This design was run with a modified .lib file in place of the original IHP SG13G2 PDK's. Gate delays, capacitances and power were changed (see the excerpt below), so these are not the results of the original IHP SG13G2. The PDK's .lef, .gds and wire RC files are unchanged.

===== config.mk =====
export PLATFORM = ihp-sg13g2
export DESIGN_NAME = spi_regfile_peripheral
export DESIGN_NICKNAME = d
export VERILOG_FILES = /design/src/rtl/spi_regfile_peripheral.sv
export SDC_FILE = /design/constraint.sdc
export NUM_CORES = 1
export LEC_CHECK = 0
export BUFFER_PORTS_ARGS = -buffer_cell sg13g2_buf_2
export CORE_MARGIN = 18
export CORE_UTILIZATION = 53
export CTS_CLUSTER_SIZE = 7
export DETAILED_ROUTE_END_ITERATION = 12
export LIB_FILES = /design/modified/sg13g2_stdcell_typ_1p20V_25C.lib
export MAX_ROUTING_LAYER = Metal4
export PLACE_DENSITY = 0.75
export RECOVER_POWER = 25
export SKIP_CTS_REPAIR_TIMING = 1
export SLEW_MARGIN = 30
export SYNTH_ARGS = -nofsm -noshare
export SYNTH_HDL_FRONTEND = slang
export SYNTH_SLANG_ARGS = --single-unit

===== constraint.sdc =====
create_clock -name clk -period 2.2 [get_ports clk]
set_input_delay 0.33 -clock clk [delete_from_list [all_inputs] [get_ports clk]]
set_output_delay 0.33 -clock clk [all_outputs]
set_load 0.02 [all_outputs]

===== src/rtl/spi_regfile_peripheral.sv =====
// spi_regfile_peripheral
//
// SPI mode-0 register-file peripheral. The host sends a 1 + ADDR_W + DATA_W bit
// frame, MSB first: the R/W flag (1 = write), the address, then the data field.
// A write commits to the addressed register when chip select is released. A read
// returns the addressed register on cipo during the data phase. Malformed frames
// and out-of-range addresses bump a saturating error counter.
//
// Ports:
//   clk        system clock, the only clock in the block
//   rst        synchronous active-high reset
//   sclk       SPI clock from the host (asynchronous to clk)
//   copi       SPI data from the host
//   ncs        SPI chip select, active-low
//   cipo       SPI data to the host
//   cipo_oe    output enable for the cipo pad
//   regs_out   flattened registers, reg i at [i*DATA_W +: DATA_W]
//   wr_strobe  one-cycle pulse when a write commits
//   wr_addr    address of the last committed write
//   err_count  saturating count of rejected frames
module spi_regfile_peripheral #(
  parameter int                NUM_REGS    = 5,
  parameter int                DATA_W      = 8,
  parameter int                ADDR_W      = 7,
  parameter int                SYNC_STAGES = 2,
  parameter logic [DATA_W-1:0] RESET_VAL   = '0
) (
  input  logic                         clk,
  input  logic                         rst,
  input  logic                         sclk,
  input  logic                         copi,
  input  logic                         ncs,
  output logic                         cipo,
  output logic                         cipo_oe,
  output logic [NUM_REGS*DATA_W-1:0]   regs_out,
  output logic                         wr_strobe,
  output logic [ADDR_W-1:0]            wr_addr,
  output logic [7:0]                   err_count
);

  localparam int FRAME = 1 + ADDR_W + DATA_W;
  localparam int CNT_W = $clog2(FRAME + 2);

  localparam logic [CNT_W-1:0]  FRAME_C = CNT_W'(FRAME);
  localparam logic [CNT_W-1:0]  HDR_C   = CNT_W'(1 + ADDR_W);
  localparam logic [CNT_W-1:0]  HDR_M1  = CNT_W'(ADDR_W);
  localparam logic [CNT_W-1:0]  SAT_C   = CNT_W'(FRAME + 1);
  localparam logic [ADDR_W:0]   NREGS_C = (ADDR_W + 1)'(NUM_REGS);

  // Synchronizer chains; the last stage of each is the delayed copy used
  // for edge detection.
  logic [SYNC_STAGES:0] sclk_q;
  logic [SYNC_STAGES:0] copi_q;
  logic [SYNC_STAGES:0] ncs_q;

  logic sclk_s, sclk_d, ncs_s, ncs_d, copi_s;
  logic sclk_rise, sclk_fall, ncs_rise, ncs_fall;

  logic [CNT_W-1:0]   bit_cnt;
  logic [FRAME-1:0]   rx_shift;
  logic [DATA_W-1:0]  tx_shift;

  // Set by reset and held until chip select is seen high, so the tail of a
  // frame interrupted by reset is dropped instead of being decoded.
  logic discard;

  logic [FRAME-1:0]   rx_next;
  logic               hdr_rw;
  logic [ADDR_W-1:0]  hdr_addr;
  logic [DATA_W-1:0]  rd_data;
  logic               frame_rw;
  logic [ADDR_W-1:0]  frame_addr;
  logic [DATA_W-1:0]  frame_data;
  logic               frame_valid;

  assign sclk_s = sclk_q[SYNC_STAGES-1];
  assign sclk_d = sclk_q[SYNC_STAGES];
  assign ncs_s  = ncs_q[SYNC_STAGES-1];
  assign ncs_d  = ncs_q[SYNC_STAGES];
  // copi is taken from the delayed stage; the host holds it stable for half
  // an sclk period around the rising edge, far longer than one clk.
  assign copi_s = copi_q[SYNC_STAGES];

  assign sclk_rise = sclk_s & ~sclk_d;
  assign sclk_fall = ~sclk_s & sclk_d;
  assign ncs_rise  = ncs_s & ~ncs_d;
  assign ncs_fall  = ~ncs_s & ncs_d;

  // The pad is driven only while the host selects us; the discard gate keeps
  // it off while the freshly reset synchronizer still reads ncs as low.
  assign cipo_oe = ~ncs_s & ~discard;

  // tx_shift holds zeros except during a read data phase.
  assign cipo = tx_shift[DATA_W-1];

  // Header decode looks at the shift register as it will be after the current
  // sclk rising edge, so a read can be loaded on the edge that completes the
  // address. Frame decode looks at the completed shift register at ncs rise.
  always_comb begin
    rx_next     = {rx_shift[FRAME-2:0], copi_s};
    hdr_rw      = rx_next[ADDR_W];
    hdr_addr    = rx_next[ADDR_W-1:0];
    frame_rw    = rx_shift[FRAME-1];
    frame_addr  = rx_shift[FRAME-2 -: ADDR_W];
    frame_data  = rx_shift[DATA_W-1:0];
    frame_valid = ({1'b0, frame_addr} < NREGS_C);
    rd_data     = '0;
    for (int i = 0; i < NUM_REGS; i++) begin
      if (hdr_addr == ADDR_W'(i)) begin
        rd_data = regs_out[i*DATA_W +: DATA_W];
      end
    end
  end

  // Main sequential block: synchronizers, bit sampling, readback shifting and
  // frame-end commit/error handling. A new ncs fall always restarts the frame.
  always_ff @(posedge clk) begin
    if (rst) begin
      sclk_q    <= '0;
      copi_q    <= '0;
      ncs_q     <= '0;
      bit_cnt   <= '0;
      rx_shift  <= '0;
      tx_shift  <= '0;
      discard   <= 1'b1;
      regs_out  <= {NUM_REGS{RESET_VAL}};
      wr_strobe <= 1'b0;
      wr_addr   <= '0;
      err_count <= '0;
    end else begin
      sclk_q    <= {sclk_q[SYNC_STAGES-1:0], sclk};
      copi_q    <= {copi_q[SYNC_STAGES-1:0], copi};
      ncs_q     <= {ncs_q[SYNC_STAGES-1:0], ncs};
      wr_strobe <= 1'b0;

      if (ncs_s) begin
        discard <= 1'b0;
      end

      if (!discard) begin
        if (ncs_fall) begin
          bit_cnt  <= '0;
          rx_shift <= '0;
          tx_shift <= '0;
        end else if (ncs_rise) begin
          if (bit_cnt == FRAME_C && frame_valid) begin
            if (frame_rw) begin
              for (int i = 0; i < NUM_REGS; i++) begin
                if (frame_addr == ADDR_W'(i)) begin
                  regs_out[i*DATA_W +: DATA_W] <= frame_data;
                end
              end
              wr_strobe <= 1'b1;
              wr_addr   <= frame_addr;
            end
          end else if (bit_cnt != '0) begin
            if (err_count != 8'hFF) begin
              err_count <= err_count + 8'd1;
            end
          end
          bit_cnt  <= '0;
          rx_shift <= '0;
          tx_shift <= '0;
        end else if (!ncs_s) begin
          if (sclk_rise) begin
            rx_shift <= rx_next;
            if (bit_cnt != SAT_C) begin
              bit_cnt <= bit_cnt + 1'b1;
            end
            if (bit_cnt == HDR_M1 && !hdr_rw) begin
              tx_shift <= rd_data;
            end
          end else if (sclk_fall && bit_cnt > HDR_C) begin
            tx_shift <= {tx_shift[DATA_W-2:0], 1'b0};
          end
        end
      end
    end
  end

endmodule


===== ihp-sg13g2_excerpts/config.mk =====
# Excerpt of ihp-sg13g2/config.mk
# A value set with ?= is a default, which the design's own settings replace.
export DONT_USE_CELLS += \
sg13g2_lgcp_1 \
sg13g2_sighold \
sg13g2_slgcp_1 \
sg13g2_dfrbp_2
export CORE_MARGIN ?= 17.5
export PLACE_DENSITY ?= 0.65
export MIN_ROUTING_LAYER    ?= Metal2
export MAX_ROUTING_LAYER    ?= Metal5

===== ihp-sg13g2_excerpts/tech.lef =====
# Excerpt of ihp-sg13g2/lef/sg13g2_tech.lef
LAYER Metal1
  TYPE ROUTING ;
  DIRECTION HORIZONTAL ;
  PITCH 0.42 ;
  WIDTH 0.16 ;
END Metal1
LAYER Metal2
  TYPE ROUTING ;
  DIRECTION VERTICAL ;
  PITCH 0.48 ;
  WIDTH 0.20 ;
END Metal2
LAYER Metal3
  TYPE ROUTING ;
  DIRECTION HORIZONTAL ;
  PITCH 0.42 ;
  WIDTH 0.20 ;
END Metal3
LAYER Metal4
  TYPE ROUTING ;
  DIRECTION VERTICAL ;
  PITCH 0.48 ;
  WIDTH 0.20 ;
END Metal4
LAYER Metal5
  TYPE ROUTING ;
  DIRECTION HORIZONTAL ;
  PITCH 0.42 ;
  WIDTH 0.20 ;
END Metal5
# Excerpt of ihp-sg13g2/lef/sg13g2_stdcell.lef
SITE CoreSite
  CLASS CORE ;
  SIZE 0.48 BY 3.78 ;
END CoreSite

===== ihp-sg13g2_excerpts/setRC.tcl =====
# Excerpt of ihp-sg13g2/setRC.tcl
# Resistance in kohm and capacitance in pF, per um of wire. Final timing uses extracted values instead.
set_layer_rc -layer Metal2 -resistance 2.53519E-03 -capacitance 1.69121E-04
set_layer_rc -layer Metal3 -resistance 1.54329E-03 -capacitance 1.82832E-04
set_layer_rc -layer Metal4 -resistance 6.31424E-04 -capacitance 1.66454E-04
set_layer_rc -layer Metal5 -resistance 6.84051E-04 -capacitance 8.57431E-05
set_wire_rc -signal -resistance 2.07259E-03 -capacitance 1.73072E-04
set_wire_rc -clock -resistance 2.48603E-03 -capacitance 1.44812E-04

===== ihp-sg13g2_excerpts/modified/cells.lib =====
/* modified .lib (not the original values) */
/* Excerpt of the modified library that the flow read. Cells: for some kinds of gate, the type with
   the most instances after synthesis of the first run. Some cells of the worst setup path after
   synthesis of the first run are included. Delay tables are given for some arcs of that path, cut
   to the rows and columns near its slews and loads. Where several tables fit an arc's edges, the
   slowest sets its delay; tables that set no delay on this path are left out. The other tables are
   samples, cut to their first index points. Other cells, attributes and tables are omitted. */
/* /design/modified/sg13g2_stdcell_typ_1p20V_25C.lib (modified) */
library (sg13g2_stdcell_typ_1p20V_25C) {
  delay_model : table_lookup;
  capacitive_load_unit (1,pf);
  leakage_power_unit : "1pW";
  time_unit : "1ns";
  voltage_unit : "1V";
  nom_voltage : 1.2;
  power_lut_template (POWER_7x7ds1) {
    variable_1 : input_transition_time;
    variable_2 : total_output_net_capacitance;
  }
  lu_table_template (TIMING_DELAY_7x7ds1) {
    variable_1 : input_net_transition;
    variable_2 : total_output_net_capacitance;
  }
  power_lut_template (passive_POWER_7x1ds1) {
    variable_1 : input_transition_time;
  }
  cell (sg13g2_a21oi_1) {
    area : 9.072;
    cell_leakage_power : 143.096;
    pin (Y) {
      direction : "output";
      function : "!((A1*A2)+B1)";
      timing () {
        related_pin : "A1";
        timing_sense : negative_unate;
        timing_type : combinational;
        cell_rise (TIMING_DELAY_7x7ds1) {
          index_1 ("0.0186, 0.0966");
          index_2 ("0.001, 0.0234");
          values ( \
            "0.0614524, 0.234101", \
            "0.0951686, 0.276622" \
          );
        }
      }
    }
    pin (A1) {
      direction : "input";
      capacitance : 0.00337559;
      rise_capacitance : 0.00334423;
      fall_capacitance : 0.00340695;
    }
    pin (A2) {
      direction : "input";
      capacitance : 0.00341543;
      rise_capacitance : 0.00346732;
      fall_capacitance : 0.00336354;
    }
    pin (B1) {
      direction : "input";
      capacitance : 0.00322368;
      rise_capacitance : 0.00330266;
      fall_capacitance : 0.00314472;
    }
  }
  cell (sg13g2_and2_1) {
    area : 9.072;
    cell_leakage_power : 221.552;
    pin (X) {
      direction : "output";
      function : "(A*B)";
      timing () {
        related_pin : "B";
        timing_sense : positive_unate;
        timing_type : combinational;
        cell_fall (TIMING_DELAY_7x7ds1) {
          index_1 ("0.0186, 0.0966");
          index_2 ("0.001, 0.0234");
          values ( \
            "0.0639026, 0.122684", \
            "0.101261, 0.161218" \
          );
        }
      }
      internal_power () {
        related_pin : "B";
        rise_power (POWER_7x7ds1) {
          index_1 ("0.0186, 0.0966, 0.174");
          index_2 ("0.001, 0.0234, 0.039");
          values ( \
            "0.0061981, 0.00651733, 0.00651919", \
            "0.00600255, 0.00628832, 0.00636473", \
            "0.00596693, 0.00620514, 0.00623271" \
          );
        }
      }
    }
    pin (A) {
      direction : "input";
      capacitance : 0.00216118;
      rise_capacitance : 0.00216271;
      fall_capacitance : 0.00215963;
    }
    pin (B) {
      direction : "input";
      capacitance : 0.0021557;
      rise_capacitance : 0.00220107;
      fall_capacitance : 0.00211033;
    }
  }
  cell (sg13g2_buf_1) {
    area : 7.2576;
    cell_leakage_power : 175.404;
    pin (X) {
      direction : "output";
      function : "A";
    }
    pin (A) {
      direction : "input";
      capacitance : 0.00208232;
      rise_capacitance : 0.00210931;
      fall_capacitance : 0.00205533;
    }
  }
  cell (sg13g2_buf_4) {
    area : 14.5152;
    pin (X) {
      direction : "output";
      function : "A";
      timing () {
        related_pin : "A";
        timing_sense : positive_unate;
        timing_type : combinational;
        cell_fall (TIMING_DELAY_7x7ds1) {
          index_1 ("0.0186, 0.0966, 0.174, 0.3294");
          index_2 ("0.001, 0.0936, 0.156");
          values ( \
            "0.0618202, 0.12538, 0.160438", \
            "0.0988466, 0.163404, 0.198619", \
            "0.12328, 0.189903, 0.225085", \
            "0.158048, 0.229466, 0.264771" \
          );
        }
      }
    }
    pin (A) {
      direction : "input";
      capacitance : 0.00340598;
      rise_capacitance : 0.00355046;
      fall_capacitance : 0.0032615;
    }
  }
  cell (sg13g2_dfrbpq_1) {
    area : 48.9888;
    cell_leakage_power : 903.613;
    pin (Q) {
      direction : "output";
      function : "IQ";
      timing () {
        related_pin : "CLK";
        timing_sense : non_unate;
        timing_type : rising_edge;
        cell_fall (TIMING_DELAY_7x7ds1) {
          index_1 ("0.0186, 0.0966");
          index_2 ("0.001, 0.0234, 0.039");
          values ( \
            "0.277713, 0.376412, 0.438716", \
            "0.345409, 0.444335, 0.506885" \
          );
        }
      }
    }
    pin (CLK) {
      direction : "input";
      capacitance : 0.00310204;
      rise_capacitance : 0.00332567;
      fall_capacitance : 0.00284114;
      internal_power () {
        rise_power (passive_POWER_7x1ds1) {
          index_1 ("0.0186, 0.0966, 0.174");
          values ( \
            "0.00773276, 0.00746235, 0.00748083" \
          );
        }
      }
    }
    pin (D) {
      direction : "input";
      capacitance : 0.00158997;
      rise_capacitance : 0.00157867;
      fall_capacitance : 0.00160129;
    }
    pin (RESET_B) {
      direction : "input";
      capacitance : 0.00569706;
      rise_capacitance : 0.00570818;
      fall_capacitance : 0.00568779;
    }
    ff (IQ,IQN) {
      clear : "RESET_B'";
      clocked_on : "CLK";
      next_state : "D";
    }
  }
  cell (sg13g2_inv_1) {
    area : 5.4432;
    cell_leakage_power : 88.2045;
    pin (Y) {
      direction : "output";
      function : "!(A)";
      timing () {
        related_pin : "A";
        timing_sense : negative_unate;
        timing_type : combinational;
        cell_rise (TIMING_DELAY_7x7ds1) {
          index_1 ("0.0186, 0.0966");
          index_2 ("0.001, 0.0234");
          values ( \
            "0.0361939, 0.149419", \
            "0.0701068, 0.224187" \
          );
        }
      }
    }
    pin (A) {
      direction : "input";
      capacitance : 0.00309685;
      rise_capacitance : 0.00315274;
      fall_capacitance : 0.00304097;
    }
  }
  cell (sg13g2_mux2_1) {
    area : 18.144;
    cell_leakage_power : 443.41;
    pin (X) {
      direction : "output";
      function : "(!S*A0)+(S*A1)";
      internal_power () {
        related_pin : "S";
        rise_power (POWER_7x7ds1) {
          index_1 ("0.0186, 0.0966, 0.174");
          index_2 ("0.001, 0.0234, 0.039");
          values ( \
            "0.008986, 0.0093628, 0.00939002", \
            "0.00889558, 0.00925326, 0.00931108", \
            "0.00886469, 0.00915228, 0.00921327" \
          );
        }
      }
    }
    pin (A0) {
      direction : "input";
      capacitance : 0.00280836;
      rise_capacitance : 0.00285124;
      fall_capacitance : 0.00276546;
    }
    pin (A1) {
      direction : "input";
      capacitance : 0.00291346;
      rise_capacitance : 0.00295617;
      fall_capacitance : 0.00287074;
    }
    pin (S) {
      direction : "input";
      capacitance : 0.00510081;
      rise_capacitance : 0.00514756;
      fall_capacitance : 0.00505407;
    }
  }
  cell (sg13g2_mux2_2) {
    area : 19.9584;
    pin (X) {
      direction : "output";
      function : "(!S*A0)+(S*A1)";
      timing () {
        related_pin : "S";
        timing_sense : negative_unate;
        timing_type : combinational;
        when : "(A0 * !A1)";
        cell_fall (TIMING_DELAY_7x7ds1) {
          index_1 ("0.0186, 0.0966");
          index_2 ("0.001, 0.0468");
          values ( \
            "0.172757, 0.257638", \
            "0.208782, 0.293936" \
          );
        }
      }
    }
    pin (A0) {
      direction : "input";
      capacitance : 0.0027998;
      rise_capacitance : 0.00283967;
      fall_capacitance : 0.00275993;
    }
    pin (A1) {
      direction : "input";
      capacitance : 0.00290402;
      rise_capacitance : 0.00294403;
      fall_capacitance : 0.00286402;
    }
    pin (S) {
      direction : "input";
      capacitance : 0.0050926;
      rise_capacitance : 0.00513949;
      fall_capacitance : 0.00504571;
    }
  }
  cell (sg13g2_nand3_1) {
    area : 9.072;
    cell_leakage_power : 155.189;
    pin (Y) {
      direction : "output";
      function : "!(A*B*C)";
    }
    pin (A) {
      direction : "input";
      capacitance : 0.00241901;
      rise_capacitance : 0.00244922;
      fall_capacitance : 0.00238879;
    }
    pin (B) {
      direction : "input";
      capacitance : 0.00252797;
      rise_capacitance : 0.00261652;
      fall_capacitance : 0.00243942;
    }
    pin (C) {
      direction : "input";
      capacitance : 0.0025025;
      rise_capacitance : 0.00260421;
      fall_capacitance : 0.0024008;
    }
  }
  cell (sg13g2_nand4_1) {
    area : 10.8864;
    pin (Y) {
      direction : "output";
      function : "!(A*B*C*D)";
      timing () {
        related_pin : "C";
        timing_sense : negative_unate;
        timing_type : combinational;
        cell_fall (TIMING_DELAY_7x7ds1) {
          index_1 ("0.174, 0.3294");
          index_2 ("0.001, 0.0234");
          values ( \
            "0.197648, 0.504204", \
            "0.240272, 0.579586" \
          );
        }
      }
    }
    pin (A) {
      direction : "input";
      capacitance : 0.00241167;
      rise_capacitance : 0.00243807;
      fall_capacitance : 0.00238525;
    }
    pin (B) {
      direction : "input";
      capacitance : 0.00252869;
      rise_capacitance : 0.00260986;
      fall_capacitance : 0.0024475;
    }
    pin (C) {
      direction : "input";
      capacitance : 0.00254442;
      rise_capacitance : 0.00263627;
      fall_capacitance : 0.00245256;
    }
    pin (D) {
      direction : "input";
      capacitance : 0.00251945;
      rise_capacitance : 0.00262187;
      fall_capacitance : 0.00241703;
    }
  }
  cell (sg13g2_nor2_1) {
    area : 7.2576;
    cell_leakage_power : 103.654;
    pin (Y) {
      direction : "output";
      function : "!(A+B)";
    }
    pin (A) {
      direction : "input";
      capacitance : 0.0026758;
      rise_capacitance : 0.00265072;
      fall_capacitance : 0.00270088;
    }
    pin (B) {
      direction : "input";
      capacitance : 0.00256877;
      rise_capacitance : 0.00263364;
      fall_capacitance : 0.0025039;
    }
  }
  cell (sg13g2_nor4_2) {
    area : 21.7728;
    pin (Y) {
      direction : "output";
      function : "!(A+B+C+D)";
      timing () {
        related_pin : "A";
        timing_sense : negative_unate;
        timing_type : combinational;
        cell_rise (TIMING_DELAY_7x7ds1) {
          index_1 ("0.0186, 0.0966, 0.174");
          index_2 ("0.001, 0.0468");
          values ( \
            "0.128997, 0.447892", \
            "0.158526, 0.478059", \
            "0.177844, 0.500719" \
          );
        }
      }
    }
    pin (A) {
      direction : "input";
      capacitance : 0.00506781;
      rise_capacitance : 0.00500927;
      fall_capacitance : 0.00512635;
    }
    pin (B) {
      direction : "input";
      capacitance : 0.0050311;
      rise_capacitance : 0.00501583;
      fall_capacitance : 0.00504636;
    }
    pin (C) {
      direction : "input";
      capacitance : 0.00499141;
      rise_capacitance : 0.00501613;
      fall_capacitance : 0.00496669;
    }
    pin (D) {
      direction : "input";
      capacitance : 0.00486989;
      rise_capacitance : 0.00503244;
      fall_capacitance : 0.00470735;
    }
  }
  cell (sg13g2_o21ai_1) {
    area : 9.072;
    cell_leakage_power : 291.272;
    pin (Y) {
      direction : "output";
      function : "!((A1+A2)*B1)";
      timing () {
        related_pin : "A1";
        timing_sense : negative_unate;
        timing_type : combinational;
        cell_rise (TIMING_DELAY_7x7ds1) {
          index_1 ("0.0186, 0.0966, 0.174");
          index_2 ("0.001, 0.0234, 0.039");
          values ( \
            "0.0782046, 0.261644, 0.387251", \
            "0.111558, 0.299557, 0.425496", \
            "0.133244, 0.332005, 0.458405" \
          );
        }
      }
    }
    pin (A1) {
      direction : "input";
      capacitance : 0.00306811;
      rise_capacitance : 0.0031524;
      fall_capacitance : 0.00298382;
    }
    pin (A2) {
      direction : "input";
      capacitance : 0.00303995;
      rise_capacitance : 0.00321006;
      fall_capacitance : 0.00286983;
    }
    pin (B1) {
      direction : "input";
      capacitance : 0.00292076;
      rise_capacitance : 0.00300265;
      fall_capacitance : 0.00283887;
    }
  }
  cell (sg13g2_or4_1) {
    area : 14.5152;
    cell_leakage_power : 228.361;
    pin (X) {
      direction : "output";
      function : "(A+B+C+D)";
      timing () {
        related_pin : "A";
        timing_sense : positive_unate;
        timing_type : combinational;
        cell_rise (TIMING_DELAY_7x7ds1) {
          index_1 ("0.0186, 0.0966");
          index_2 ("0.001, 0.0234");
          values ( \
            "0.10065, 0.204415", \
            "0.164839, 0.268376" \
          );
        }
      }
    }
    pin (A) {
      direction : "input";
      capacitance : 0.00245846;
      rise_capacitance : 0.00247097;
      fall_capacitance : 0.00244595;
    }
    pin (B) {
      direction : "input";
      capacitance : 0.00237229;
      rise_capacitance : 0.00240564;
      fall_capacitance : 0.00233896;
    }
    pin (C) {
      direction : "input";
      capacitance : 0.00234117;
      rise_capacitance : 0.0023896;
      fall_capacitance : 0.00229275;
    }
    pin (D) {
      direction : "input";
      capacitance : 0.00226318;
      rise_capacitance : 0.00236224;
      fall_capacitance : 0.00216411;
    }
  }
  cell (sg13g2_tiehi) {
    area : 7.2576;
    cell_leakage_power : 77.2279;
    pin (L_HI) {
      direction : "output";
      function : "1";
    }
  }
  cell (sg13g2_xnor2_1) {
    area : 14.5152;
    cell_leakage_power : 309.68;
    pin (Y) {
      direction : "output";
      function : "!(A^B)";
      timing () {
        related_pin : "A";
        timing_sense : non_unate;
        timing_type : combinational;
        cell_rise (TIMING_DELAY_7x7ds1) {
          index_1 ("0.0186, 0.0966, 0.174");
          index_2 ("0.001, 0.0234");
          values ( \
            "0.0565719, 0.193872", \
            "0.0852153, 0.227326", \
            "0.103009, 0.256222" \
          );
        }
      }
    }
    pin (A) {
      direction : "input";
      capacitance : 0.00668993;
      rise_capacitance : 0.00672943;
      fall_capacitance : 0.00665043;
    }
    pin (B) {
      direction : "input";
      capacitance : 0.00605509;
      rise_capacitance : 0.00608044;
      fall_capacitance : 0.00602974;
    }
  }
}

Results with the modified .lib:
After elaboration in Yosys (flattened, before gate mapping) --
Cells that the tools add are included.
Word-level totals: bits in registers 95, input port bits 5, logic and storage cells 88
Operators by class: eq/ne operators 14, mux-type cells 21, $add $sub $neg 2, bitwise gates (word level) 13, magnitude comparators 2, reductions and logical operators 21
Operator list (count):
- 2-to-1 mux 8 bit | 11
- 2-to-1 mux 16 bit | 4
- AND reduction 6 bit | 6
- == test 7 x 2 -> 1 bit (second input constant) | 4
- 2-to-1 mux 5 bit | 5
- == test 7 x 1 -> 1 bit (second input constant) | 2
- == test 7 x 3 -> 1 bit (second input constant) | 2
- logical NOT 7 bit | 2
- adder 8 x 1 -> 8 bit (second input constant) | 1
- != test 8 bit (second input constant) | 1
- NOT 1 bit | 8
- AND reduction 4 bit | 2
- less-than comparator 7 x 3 -> 1 bit (second input constant) | 1
- nonzero test 3 bit | 2
- adder 5 x 1 -> 5 bit (second input constant) | 1
- AND 1 bit | 5
- == test 5 x 3 -> 1 bit (second input constant) | 1
- == test 5 bit (second input constant) | 1
- > comparator 5 x 4 -> 1 bit (second input constant) | 1
- != test 5 bit (second input constant) | 1
- AND reduction 5 bit | 1
- nonzero test 5 bit | 1
- OR reduction 5 bit | 1
- != test 4 x 1 -> 1 bit (second input constant) | 1
- other kinds (6) | 8

Logic depth before layout (Yosys ltp) --
Gate-level depths: netlist of the first run.
depth in word-level cells 11, depth in mapped cells 8, gate-level depth less buffers 5

Worst setup path after synthesis of the first run --
No wires, ideal clock.
path kind register to register, from register bit_cnt[0], to register regs_out[27], data arrival time 1533 ps, buffers on the path 3, period minus slack after synthesis 1745 ps, stages on the path, launching flop included 9, slack 455 ps, library setup time 211 ps, cells stage by stage dfrbpq_1 buf_8 nor4_2 nand4_1 buf_4 nor4_2 buf_8 mux2_2 and2_1
On the way: word-level cells in the longest chain between the ends 3
Ends and longest elaborated chain:
- from (decl) | line 59 | logic [CNT_W-1:0] bit_cnt;
- from (signal assigned) | line 168 | bit_cnt <= bit_cnt + 1'b1;
- == test 5 bit | line 146 | if (bit_cnt == FRAME_C && frame_valid) begin
- logical AND 1 bit | line 146
- AND reduction 6 bit (no line)
- to (signal assigned) | line 126 | regs_out <= {NUM_REGS{RESET_VAL}};
- to (signal, indexed assignment) | line 150 | regs_out[i*DATA_W +: DATA_W] <= frame_data;
- to (decl) | line 35 | output logic [NUM_REGS*DATA_W-1:0] regs_out,
No other way between the ends. A chain may end at the register's enable or synchronous reset.

Final worst setup path of the first run --
from register bit_cnt[0], to register tx_shift[0]
On the way: word-level cells in the longest chain between the ends 4, elaborated cells on any way between the ends 7, those cells by class 1 x order compare; 2 x eq/ne; 4 x reduce/logical
Ends and longest elaborated chain:
- > comparator 5 x 4 -> 1 bit / == test 5 x 3 -> 1 bit (equally long branches) | line 173, 170
- logical AND 1 bit, on equally long branches | line 173, 170
- nonzero test 4 bit (no line) / != test 4 x 1 -> 1 bit (equally long branches)
- AND reduction 4 bit (no line) (*)
- to (signal assigned) | line 171 | tx_shift <= rd_data;
- to (signal assigned) | line 174 | tx_shift <= {tx_shift[DATA_W-2:0], 1'b0};
- to (decl) | line 61 | logic [DATA_W-1:0] tx_shift;
Mark *: on every way between the ends. The rest lies on a longest branch, timed or not.

Cells and area after synthesis of the first run, for the excerpt's cell types --
Cells by type:
- dfrbpq_1 | count 95, total area 4653.9 um2
- and2_1 | count 53, total area 480.8 um2
- mux2_1 | count 49, total area 889.1 um2
- nand3_1 | count 46, total area 417.3 um2
- a21oi_1 | count 35, total area 317.5 um2
- buf_1 | count 25, total area 181.4 um2
- o21ai_1 | count 13, total area 117.9 um2
- nor2_1 | count 13, total area 94.3 um2
- inv_1 | count 13, total area 70.8 um2
- nand4_1 | count 8, total area 87.1 um2
- mux2_2 | count 7, total area 139.7 um2
- buf_4 | count 7, total area 101.6 um2
- nor4_2 | count 6, total area 130.6 um2
- or4_1 | count 3, total area 43.5 um2
- xnor2_1 | count 2, total area 29.0 um2
- tiehi | count 1, total area 7.3 um2
- types not in the excerpt (22) | count 118, total area 1378.7 um2
- total | count 494, total area 9140.7 um2

Slew, load and delay along the worst setup path after synthesis of the first run --
No wires, ideal clock.
Start of the path: path kind register to register, clock arrival at the launching flip-flop 0.0000 ns
Arcs:
- dfrbpq_1 | arc CLK to Q, edge in and out rise to fall, input transition 0.0000 ns, output load 0.0078 pF, cell delay 0.2913 ns
- buf_8 | arc A to X, edge in and out fall to fall, input transition 0.0609 ns, output load 0.0237 pF, cell delay 0.0904 ns
- nor4_2 | arc A to Y, edge in and out fall to rise, input transition 0.0256 ns, output load 0.0150 pF, cell delay 0.2290 ns
- nand4_1 | arc C to Y, edge in and out rise to fall, input transition 0.2163 ns, output load 0.0033 pF, cell delay 0.2411 ns
- buf_4 | arc A to X, edge in and out fall to fall, input transition 0.1470 ns, output load 0.0212 pF, cell delay 0.1291 ns
- nor4_2 | arc C to Y, edge in and out fall to rise, input transition 0.0354 ns, output load 0.0080 pF, cell delay 0.1610 ns
- buf_8 | arc A to X, edge in and out rise to rise, input transition 0.1639 ns, output load 0.0412 pF, cell delay 0.1301 ns
- mux2_2 | arc S to X, edge in and out rise to fall, input transition 0.0396 ns, output load 0.0021 pF, cell delay 0.1845 ns
- and2_1 | arc B to X, edge in and out fall to fall, input transition 0.0420 ns, output load 0.0016 pF, cell delay 0.0767 ns
End of the path: data arrival time 1.5332 ns, required time 1.9886 ns, slack 0.4554 ns

Results with the modified .lib:
==> flow_summary.yaml, run 1 <==
status:
  status: "finished, violations left"
  violations: "fanout limit"
critical_path:
  r2r_start: "bit_cnt[0]$_SDFFE_PP0P_"
  cp_cell_sequence: "buf_1 -> or4_1 -> nand4_1 -> nand3_1 -> a21o_1 -> a21oi_1"
  worstSetupEndpoint: "tx_shift[0]$_SDFFE_PP0P_"
  crit_required_ps: 2270
  crit_path_start_kind: "register"
  ff2ff_path_depth: 6
  endpoint_kind: "register"
  r2r_end: "tx_shift[0]$_SDFFE_PP0P_"
  cp.arrival_ps: 2120
  crit_start: "bit_cnt[0]$_SDFFE_PP0P_"
  crit_path_top_delay_cell: "nand3_1"
  cp_max_fo: 7
  cpPeakStageDelay_ps: 440
  r2r_slack_ps: 150
  critPathKind: "register to register"
clock_tree:
  clk_latency_ps: 330
  cts_tree: "built"
  numCtsBuffers: 17
  clk_pin_slew_worst_paths_ps: 40
  cts.sinks: 95
  cts_root_buf: "buf_4"
  htreeDepth: 4
  clk_path_buf_depth: 2
floorplan:
  core_mm2: 0.0168
  initial_core_util: 0.543
  die_area_mm2: 0.0280
  n_tap_cell: 0
  pin_count: 63
  die_h_um: 167
  die_w_um: 167
  num_rows: 34
synthesis:
  avgSynthCellArea_um2: 18.5
  synth_top_area_share: 0.509
  synth-seq-cells: 95
  synth_largest_area_cell: "dfrbpq_1"
  synthFlopType: "dfrbpq_1"
  yosys_warnings: 1
  yosysUniqueCellTypes: 38
  synth_area_leaders: "dfrbpq_1 51%, mux2_1 9.7%, and2_1 5.3%, nand3_1 4.6%, a21oi_1 3.5%"
  synth_cells: 494
  syn-cell-area_mm2: 0.00914
  synth.top_cells.by_count: "95 x dfrbpq_1, 53 x and2_1, 49 x mux2_1"
  synth_most_common_cell: "dfrbpq_1"
  yosysSeqAreaShare: 0.509
finish:
  drive_above_1_share: 0.111
  diodes: 0
  areaGrowthSynthToFinish_pct: 14.4
  nets: 675
  seq_area_mm2: 0.00465
  multi_input_area_mm2: 0.00371
  final_cell_count_no_fill: 669
  nFillCells: 884
  stdcell_area_mm2: 0.0105
min_path:
  hold_path_class: "primary input to register"
sta:
  finalCritPeriodShare: 0.930
  maxSlewHeadroom: 0.817
  drv_fanout: 1
  finalSetupViolCount: 0
  period_needed_ps: 2050
  clock_skew_ps: 6.20
  hold_violations: 0
  hold_ws_ps: 190
  tns_ps: 0
  rsz0062_at_grt: "no"
  fmax_mhz: 489
  tightest_slew_ps: 460
  drv_slew: 0
routing:
  dr.pass1.iters: 4
  post-route-drc-count: 0
  wire_per_inst_um: 23.8
  num_vias: 3839
  ant_nets: 0
  routed_wl_um: 15900
  vias_per_cell: 5.74
  first_iter_violations: 231
power_and_ir_drop:
  p_int_w: 0.00203
  power_frac_comb: 0.031
  p_per_area_mw_per_mm2: 242
  leakage_nw: 635
  power.switching_w: 0.000504
  vdd_drop_max_mv: 3.93
  p_seq_frac: 0.649
  pwr-share-clk: 0.320
  p_sw_frac: 0.199
job:
  cap_violations: 0
placement:
  place_inst: 650
  finalWeightedCongestion: 0.584
  hpwlAfterDp_um: 12300
  place.port_buffers: 62
  place_area_mm2: 0.0101
global_routing:
  antenna_found_initial: 0
  first_global_vias: 3864
  grt_overflow: 0
  grt_max_degree: 17
  grt_pass1_wl_um: 25300
  grt_usage: 0.109
## worst max-delay path, delay by kind of cell (launching register included)
family / cells / cell delay [ps]
buf+inv: 1 / 150
simple gates: 3 / 910
compound gates: 2 / 400
flops: 1 / 330
## cells in the final DEF (no fill, tap or decap), drive strengths merged
master / Yosys / routed
nand2b: 3 / 3
nor3: 8 / 8
or2: 3 / 3
buf: 51 / 132
and2: 53 / 53
nand3b: 1 / 1
a21o: 8 / 8
nor4: 8 / 8
dfrbpq: 95 / 95
or4: 3 / 3
a221oi: 8 / 8
o21ai: 13 / 13
nand3: 46 / 46
xor2: 2 / 2
nand2: 32 / 32
and3: 4 / 4
a22oi: 7 / 7
a21oi: 38 / 38
or3: 1 / 1
xnor2: 2 / 2
and4: 2 / 2
nor2: 14 / 14
inv: 15 / 16
tiehi: 1 / 95
mux2: 56 / 56
nand4: 8 / 8
nor2b: 11 / 11
## cell families (layout without fill, tap and decap cells)
kind of cell,Yosys count,after routing,synth area share
xor gates and xnor gates,4,4,0.00635
DFF,95,95,0.509
and+or+nand+nor,197,197,0.203
AOI/OAI and AO/OA,74,74,0.0845
other,1,95,0.000794
buffers and inverters,67,148,0.0838
muxes,56,56,0.113
## state kept, by name (all words and copies together), names as in the netlist
signal and flops:
tx_shift 8, bit_cnt 5, sclk_q 3, err_count 8
ncs_q 3, wr_addr 7, wr_strobe 1, copi_q 3
discard 1, regs_out 40, rx_shift 16
## power by group through the flow
stage | logic [W] | registers [W] | clock network [W]
final | 0.0000793 | 0.00164 | 0.000809
after global placement | 0.0000746 | 0.00166 | 0
after CTS | 0.0000759 | 0.00164 | 0.000833
after detailed placement | 0.0000758 | 0.00166 | 0
after global routing | 0.0000904 | 0.00164 | 0.000903
after floorplan | 0.0000616 | 0.00166 | 0
## stage by stage
step,total power [W],util,setup slack (ps)
final,0.00253,0.621,154
after global routing,0.00264,0.621,0.723
after CTS,0.00255,0.623,115
after detailed placement,0.00174,0.600,137
after global placement,0.00174,0.600,197
after floorplan,0.00172,-,455
## worst min-delay path by stage
stage,startpoint,to,slack (ps),cells after the start
6_report,sclk,sclk_q[0]$_SDFF_PP0_,190,2
5_1_grt,sclk,sclk_q[0]$_SDFF_PP0_,150,2
4_1_cts,copi,copi_q[0]$_SDFF_PP0_,180,2
3_5_place_dp,sclk_q[0]$_SDFF_PP0_,sclk_q[1]$_SDFF_PP0_,420,1
3_3_place_gp,copi_q[0]$_SDFF_PP0_,copi_q[1]$_SDFF_PP0_,420,1
2_1_floorplan,copi_q[0]$_SDFF_PP0_,copi_q[1]$_SDFF_PP0_,410,1
## final cells by class
cell class | instances | area share
Sequential cell | 95 | 0.445
Multi-Input combinational cell | 331 | 0.355
Timing Repair Buffer | 115 | 0.0876
Tie cell | 95 | 0.0659
Clock buffer | 17 | 0.0375
Inverter | 15 | 0.00816
Clock inverter | 1 | 0.000521
## layer usage
layer | track usage | vias up | wire length (um)
Metal1 | - | 2035 | -
Metal2 | 0.208 | 1701 | 8870
Metal3 | 0.115 | 103 | 6570
Metal4 | 0.00261 | 0 | 483
Metal5 | - | - | 0
Note: power is estimated with default switching activity, not from simulation.
==> run 2: changes to the inputs <==
Settings changed: CORE_UTILIZATION 53 to 40, PLACE_DENSITY 0.75 to not set.
Results with the modified .lib:
==> flow_summary.yaml, run 2 (synthesis gave the netlist of run 1 again) <==
placement:
  place_area_mm2: 0.0101
  place_inst: 650
  hpwlAfterDp_um: 12700
  place.port_buffers: 62
  finalWeightedCongestion: 0.583
sta:
  tightest_slew_ps: 402
  fmax_mhz: 488
  finalSetupViolCount: 0
  clock_skew_ps: 9.38
  finalCritPeriodShare: 0.931
  maxSlewHeadroom: 0.840
  drv_slew: 0
  tns_ps: 0
  rsz0062_at_grt: "no"
  drv_fanout: 1
  hold_ws_ps: 235
  period_needed_ps: 2050
  hold_violations: 0
critical_path:
  critPathKind: "register to register"
  cpPeakStageDelay_ps: 500
  cp_max_fo: 7
  cp_cell_sequence: "nor4_2 -> buf_1 -> nand3_1 -> or4_1 -> buf_1 -> mux2_1 -> and2_1"
  crit_path_top_delay_cell: "or4_1"
  endpoint_kind: "register"
  cp_num_buf_inv: 2
  cp_common_cell: "buf_1"
  crit_family: "simple AND/OR/NAND/NOR gates"
  cp.arrival_ps: 2120
  crit_path_start_kind: "register"
  crit_required_ps: 2270
power_and_ir_drop:
  p_per_area_mw_per_mm2: 274
  power_frac_comb: 0.027
  leakage_nw: 1060
  vdd_drop_max_mv: 3.03
  power.switching_w: 0.000580
  p_sw_frac: 0.195
  p_int_w: 0.00240
  p_seq_frac: 0.553
  pwr-share-clk: 0.420
finish:
  stdcell_area_mm2: 0.0109
  regMostFlops: "regs_out"
  mostFrequentLayoutCells: "95 x dfrbpq_1, 95 x tiehi, 81 x buf_1, 53 x and2_1, 49 x mux2_1"
  reg_top3: "regs_out: 40 flops, rx_shift: 16 flops"
  diodes: 0
  areaGrowthSynthToFinish_pct: 18.9
  nets: 678
  largest_reg_flops: 40
  final_cell_count_no_fill: 672
  drive_above_1_share: 0.112
  final_util: 0.489
routing:
  dr.pass1.iters: 4
  wire_per_inst_um: 24.2
  num_vias: 3771
  post-route-drc-count: 0
  top_layer: "Metal4"
  ant_nets: 0
  routed-wl-metal4_um: 376
  routed_wl_um: 16300
  vias_per_cell: 5.61
  wl_metal2_um: 9370
  first_iter_violations: 186
  wl_metal3_um: 6520
floorplan:
  initial_core_util: 0.411
  num_rows: 39
  die_h_um: 187
  n_tap_cell: 0
  core_mm2: 0.0222
  die_w_um: 187
  pin_count: 63
  die_area_mm2: 0.0350
status:
  violations: "fanout limit"
  status: "finished, violations left"
global_routing:
  first_global_vias: 3864
  grt_overflow: 0
  antenna_found_initial: 0
  grt_pass1_wl_um: 25700
  grt_max_degree: 17
  grt_usage: 0.0894
min_path:
  hold_path_class: "primary input to register"
clock_tree:
  clk_path_buf_depth: 2
  numCtsBuffers: 17
  cts_tree: "built"
  cts.sinks: 95
  clk_latency_ps: 280
  clk_pin_slew_worst_paths_ps: 30
  cts_root_buf: "buf_8"
  htreeDepth: 4
job:
  cap_violations: 0
==> run 2: worst paths after layout <==
kind                           startpoint                   endpoint  slack, ps  cells past startpoint
hold reg to reg      copi_q[0]$_SDFF_PP0_       copi_q[1]$_SDFF_PP0_        430                      1
setup / recovery  bit_cnt[3]$_SDFFE_PP0P_  regs_out[33]$_SDFFE_PP0P_        150                      7
hold / removal                       copi       copi_q[0]$_SDFF_PP0_        240                      2
setup reg to reg  bit_cnt[3]$_SDFFE_PP0P_  regs_out[33]$_SDFFE_PP0P_        150                      7
==> run 2: layout make-up <==
cell class	count	area, um2
Clock buffer	17	749
Clock inverter	1	5.44
Fill cell	1281	11400
Inverter	15	85.3
Multi-Input combinational cell	331	3720
Sequential cell	95	4650
Tie cell	95	689
Timing Repair Buffer	118	958
==> run 2: power by group through the flow <==
stage / Sequential [W] / Combinational (W) / Clock, W
2_1_floorplan: 0.00166 / 0.0000616 / 0
3_3_place_gp: 0.00166 / 0.0000760 / 0
3_5_place_dp: 0.00166 / 0.0000773 / 0
4_1_cts: 0.00165 / 0.0000776 / 0.00128
5_1_grt: 0.00165 / 0.0000943 / 0.00134
6_report: 0.00165 / 0.0000810 / 0.00125
==> run 2: through the flow <==
step / total power [W] / setup WS [ps]
floorplan: 0.00172 / 455
global placement: 0.00174 / 153
detailed placement: 0.00174 / 160
CTS: 0.00301 / 135
global route: 0.00308 / 22.3
finish: 0.00298 / 151
==> run 2: per-layer routing <==
| metal | vias to the layer above | track usage |
|---|---|---|
| Metal2 | 1655 | 0.169 |
| Metal5 | - | - |
| Metal3 | 75 | 0.0954 |
| Metal4 | 0 | 0.00205 |
| Metal1 | 2041 | - |
==> run 3: changes to the inputs <==
Settings changed: REMOVE_ABC_BUFFERS set to 1.
Results with the modified .lib:
==> flow_summary.yaml, run 3 (synthesis gave the netlist of run 1 again) <==
routing:
  routed_wl_um: 16800
  wire_per_inst_um: 25.1
  ant_nets: 0
  dr.pass1.iters: 4
  num_vias: 3772
  vias_per_cell: 5.63
  post-route-drc-count: 0
  first_iter_violations: 201
clock_tree:
  htreeDepth: 4
  cts_tree: "built"
  clk_path_buf_depth: 2
  cts_root_buf: "buf_8"
  numCtsBuffers: 17
  clk_pin_slew_worst_paths_ps: 30
  cts.sinks: 95
  clk_latency_ps: 290
power_and_ir_drop:
  vdd_drop_max_mv: 2.89
  leakage_nw: 1050
  p_per_area_mw_per_mm2: 276
  p_total_w: 0.00299
placement:
  place.port_buffers: 62
  finalWeightedCongestion: 0.594
  place_inst: 652
  place_area_mm2: 0.0101
  hpwlAfterDp_um: 13000
floorplan:
  initial_core_util: 0.411
  num_rows: 39
  pin_count: 63
  n_tap_cell: 0
  die_h_um: 187
  die_area_mm2: 0.0350
  core_mm2: 0.0222
  die_w_um: 187
global_routing:
  grt_max_degree: 17
  first_global_vias: 4003
  grt_usage: 0.0940
  grt_pass1_wl_um: 26800
  antenna_found_initial: 0
  grt_overflow: 0
sta:
  hold_violations: 0
  drv_slew: 0
  maxSlewHeadroom: 0.814
  clock_skew_ps: 3.96
  tightest_slew_ps: 467
  rsz0062_at_grt: "no"
  period_needed_ps: 2070
  drv_fanout: 1
  fmax_mhz: 483
  finalSetupViolCount: 0
  finalCritPeriodShare: 0.940
  hold_ws_ps: 233
critical_path:
  crit_path_start_kind: "register"
  crit_required_ps: 2280
  cp.arrival_ps: 2140
  cp_cell_sequence: "nor4_2 -> nand3_1 -> or4_2 -> buf_2 -> mux2_1 -> and2_1"
  endpoint_kind: "register"
  crit_path_top_delay_cell: "or4_2"
  cpPeakStageDelay_ps: 500
  critPathKind: "register to register"
  cp_max_fo: 8
finish:
  final_util: 0.486
  final_cell_count_no_fill: 670
  drive_above_1_share: 0.109
  regMostFlops: "regs_out"
  nFillCells: 1320
  areaGrowthSynthToFinish_pct: 18.2
  stdcell_area_mm2: 0.0108
  mostFrequentLayoutCells: "95 x dfrbpq_1, 95 x tiehi, 81 x buf_1, 53 x and2_1, 49 x mux2_1"
  nets: 676
  largest_reg_flops: 40
  diodes: 0
  reg_top3: "regs_out: 40 flops, rx_shift: 16 flops"
status:
  violations: "fanout limit"
  status: "finished, violations left"
min_path:
  hold_path_class: "primary input to register"
job:
  cap_violations: 0
run 3: cell count changes in the layout (fill, tap and decap cells not counted), sizes merged:
cell,previous run,this run
buf,135,133
run 3: cell type report:
type | instances | area (um2) | share of cell area
clock inverter | 1 | 5.44 | 0.000504
inverter | 15 | 85.3 | 0.00789
timing repair buffer | 116 | 905 | 0.0838
clock buffer | 17 | 749 | 0.0694
sequential | 95 | 4650 | 0.431
tie | 95 | 689 | 0.0638
multi-input combinational | 331 | 3720 | 0.344
run 3: path summary, 6_finish.rpt:
path	from	end	cells past startpoint	slack (ps)
worst min register to register	copi_q[0]$_SDFF_PP0_	copi_q[1]$_SDFF_PP0_	1	430
worst min-delay path	ncs	ncs_q[0]$_SDFF_PP0_	2	230
worst max-delay path	bit_cnt[1]$_SDFFE_PP0P_	regs_out[37]$_SDFFE_PP0P_	6	130
worst max register to register	bit_cnt[1]$_SDFFE_PP0P_	regs_out[37]$_SDFFE_PP0P_	6	130
run 3: routing by layer:
layer | vias to the layer above | wire (um) | track usage
Metal2 | 1672 | 9030 | 0.169
Metal5 | - | 0 | -
Metal4 | 0 | 360 | 0.000898
Metal3 | 65 | 7400 | 0.108
Metal1 | 2035 | - | -
run 3: through the flow:
| step | setup WS [ps] | setup TNS (ps) |
|---|---|---|
| floorplan | -49.4 | -755 |
| global placement | 164 | 0 |
| detailed placement | 94.3 | 0 |
| CTS | 75.9 | 0 |
| global route | 17.7 | 0 |
| finish | 132 | 0 |
run 3: critical path: cells and delay by family (launching register included):
| kind | cells | cell delay [ps] |
|---|---|---|
| mux | 1 | 150 |
| buf+inv | 1 | 160 |
| simple gates | 4 | 1120 |
| flops | 1 | 420 |
run 3: power by group:
part | switching [W] | internal [W] | total (W)
Sequential | 0.00000313 | 0.00164 | 0.00165
Combinational | 0.0000663 | 0.0000131 | 0.0000794
Clock | 0.000519 | 0.000740 | 0.00126
Total | 0.000589 | 0.00240 | 0.00299
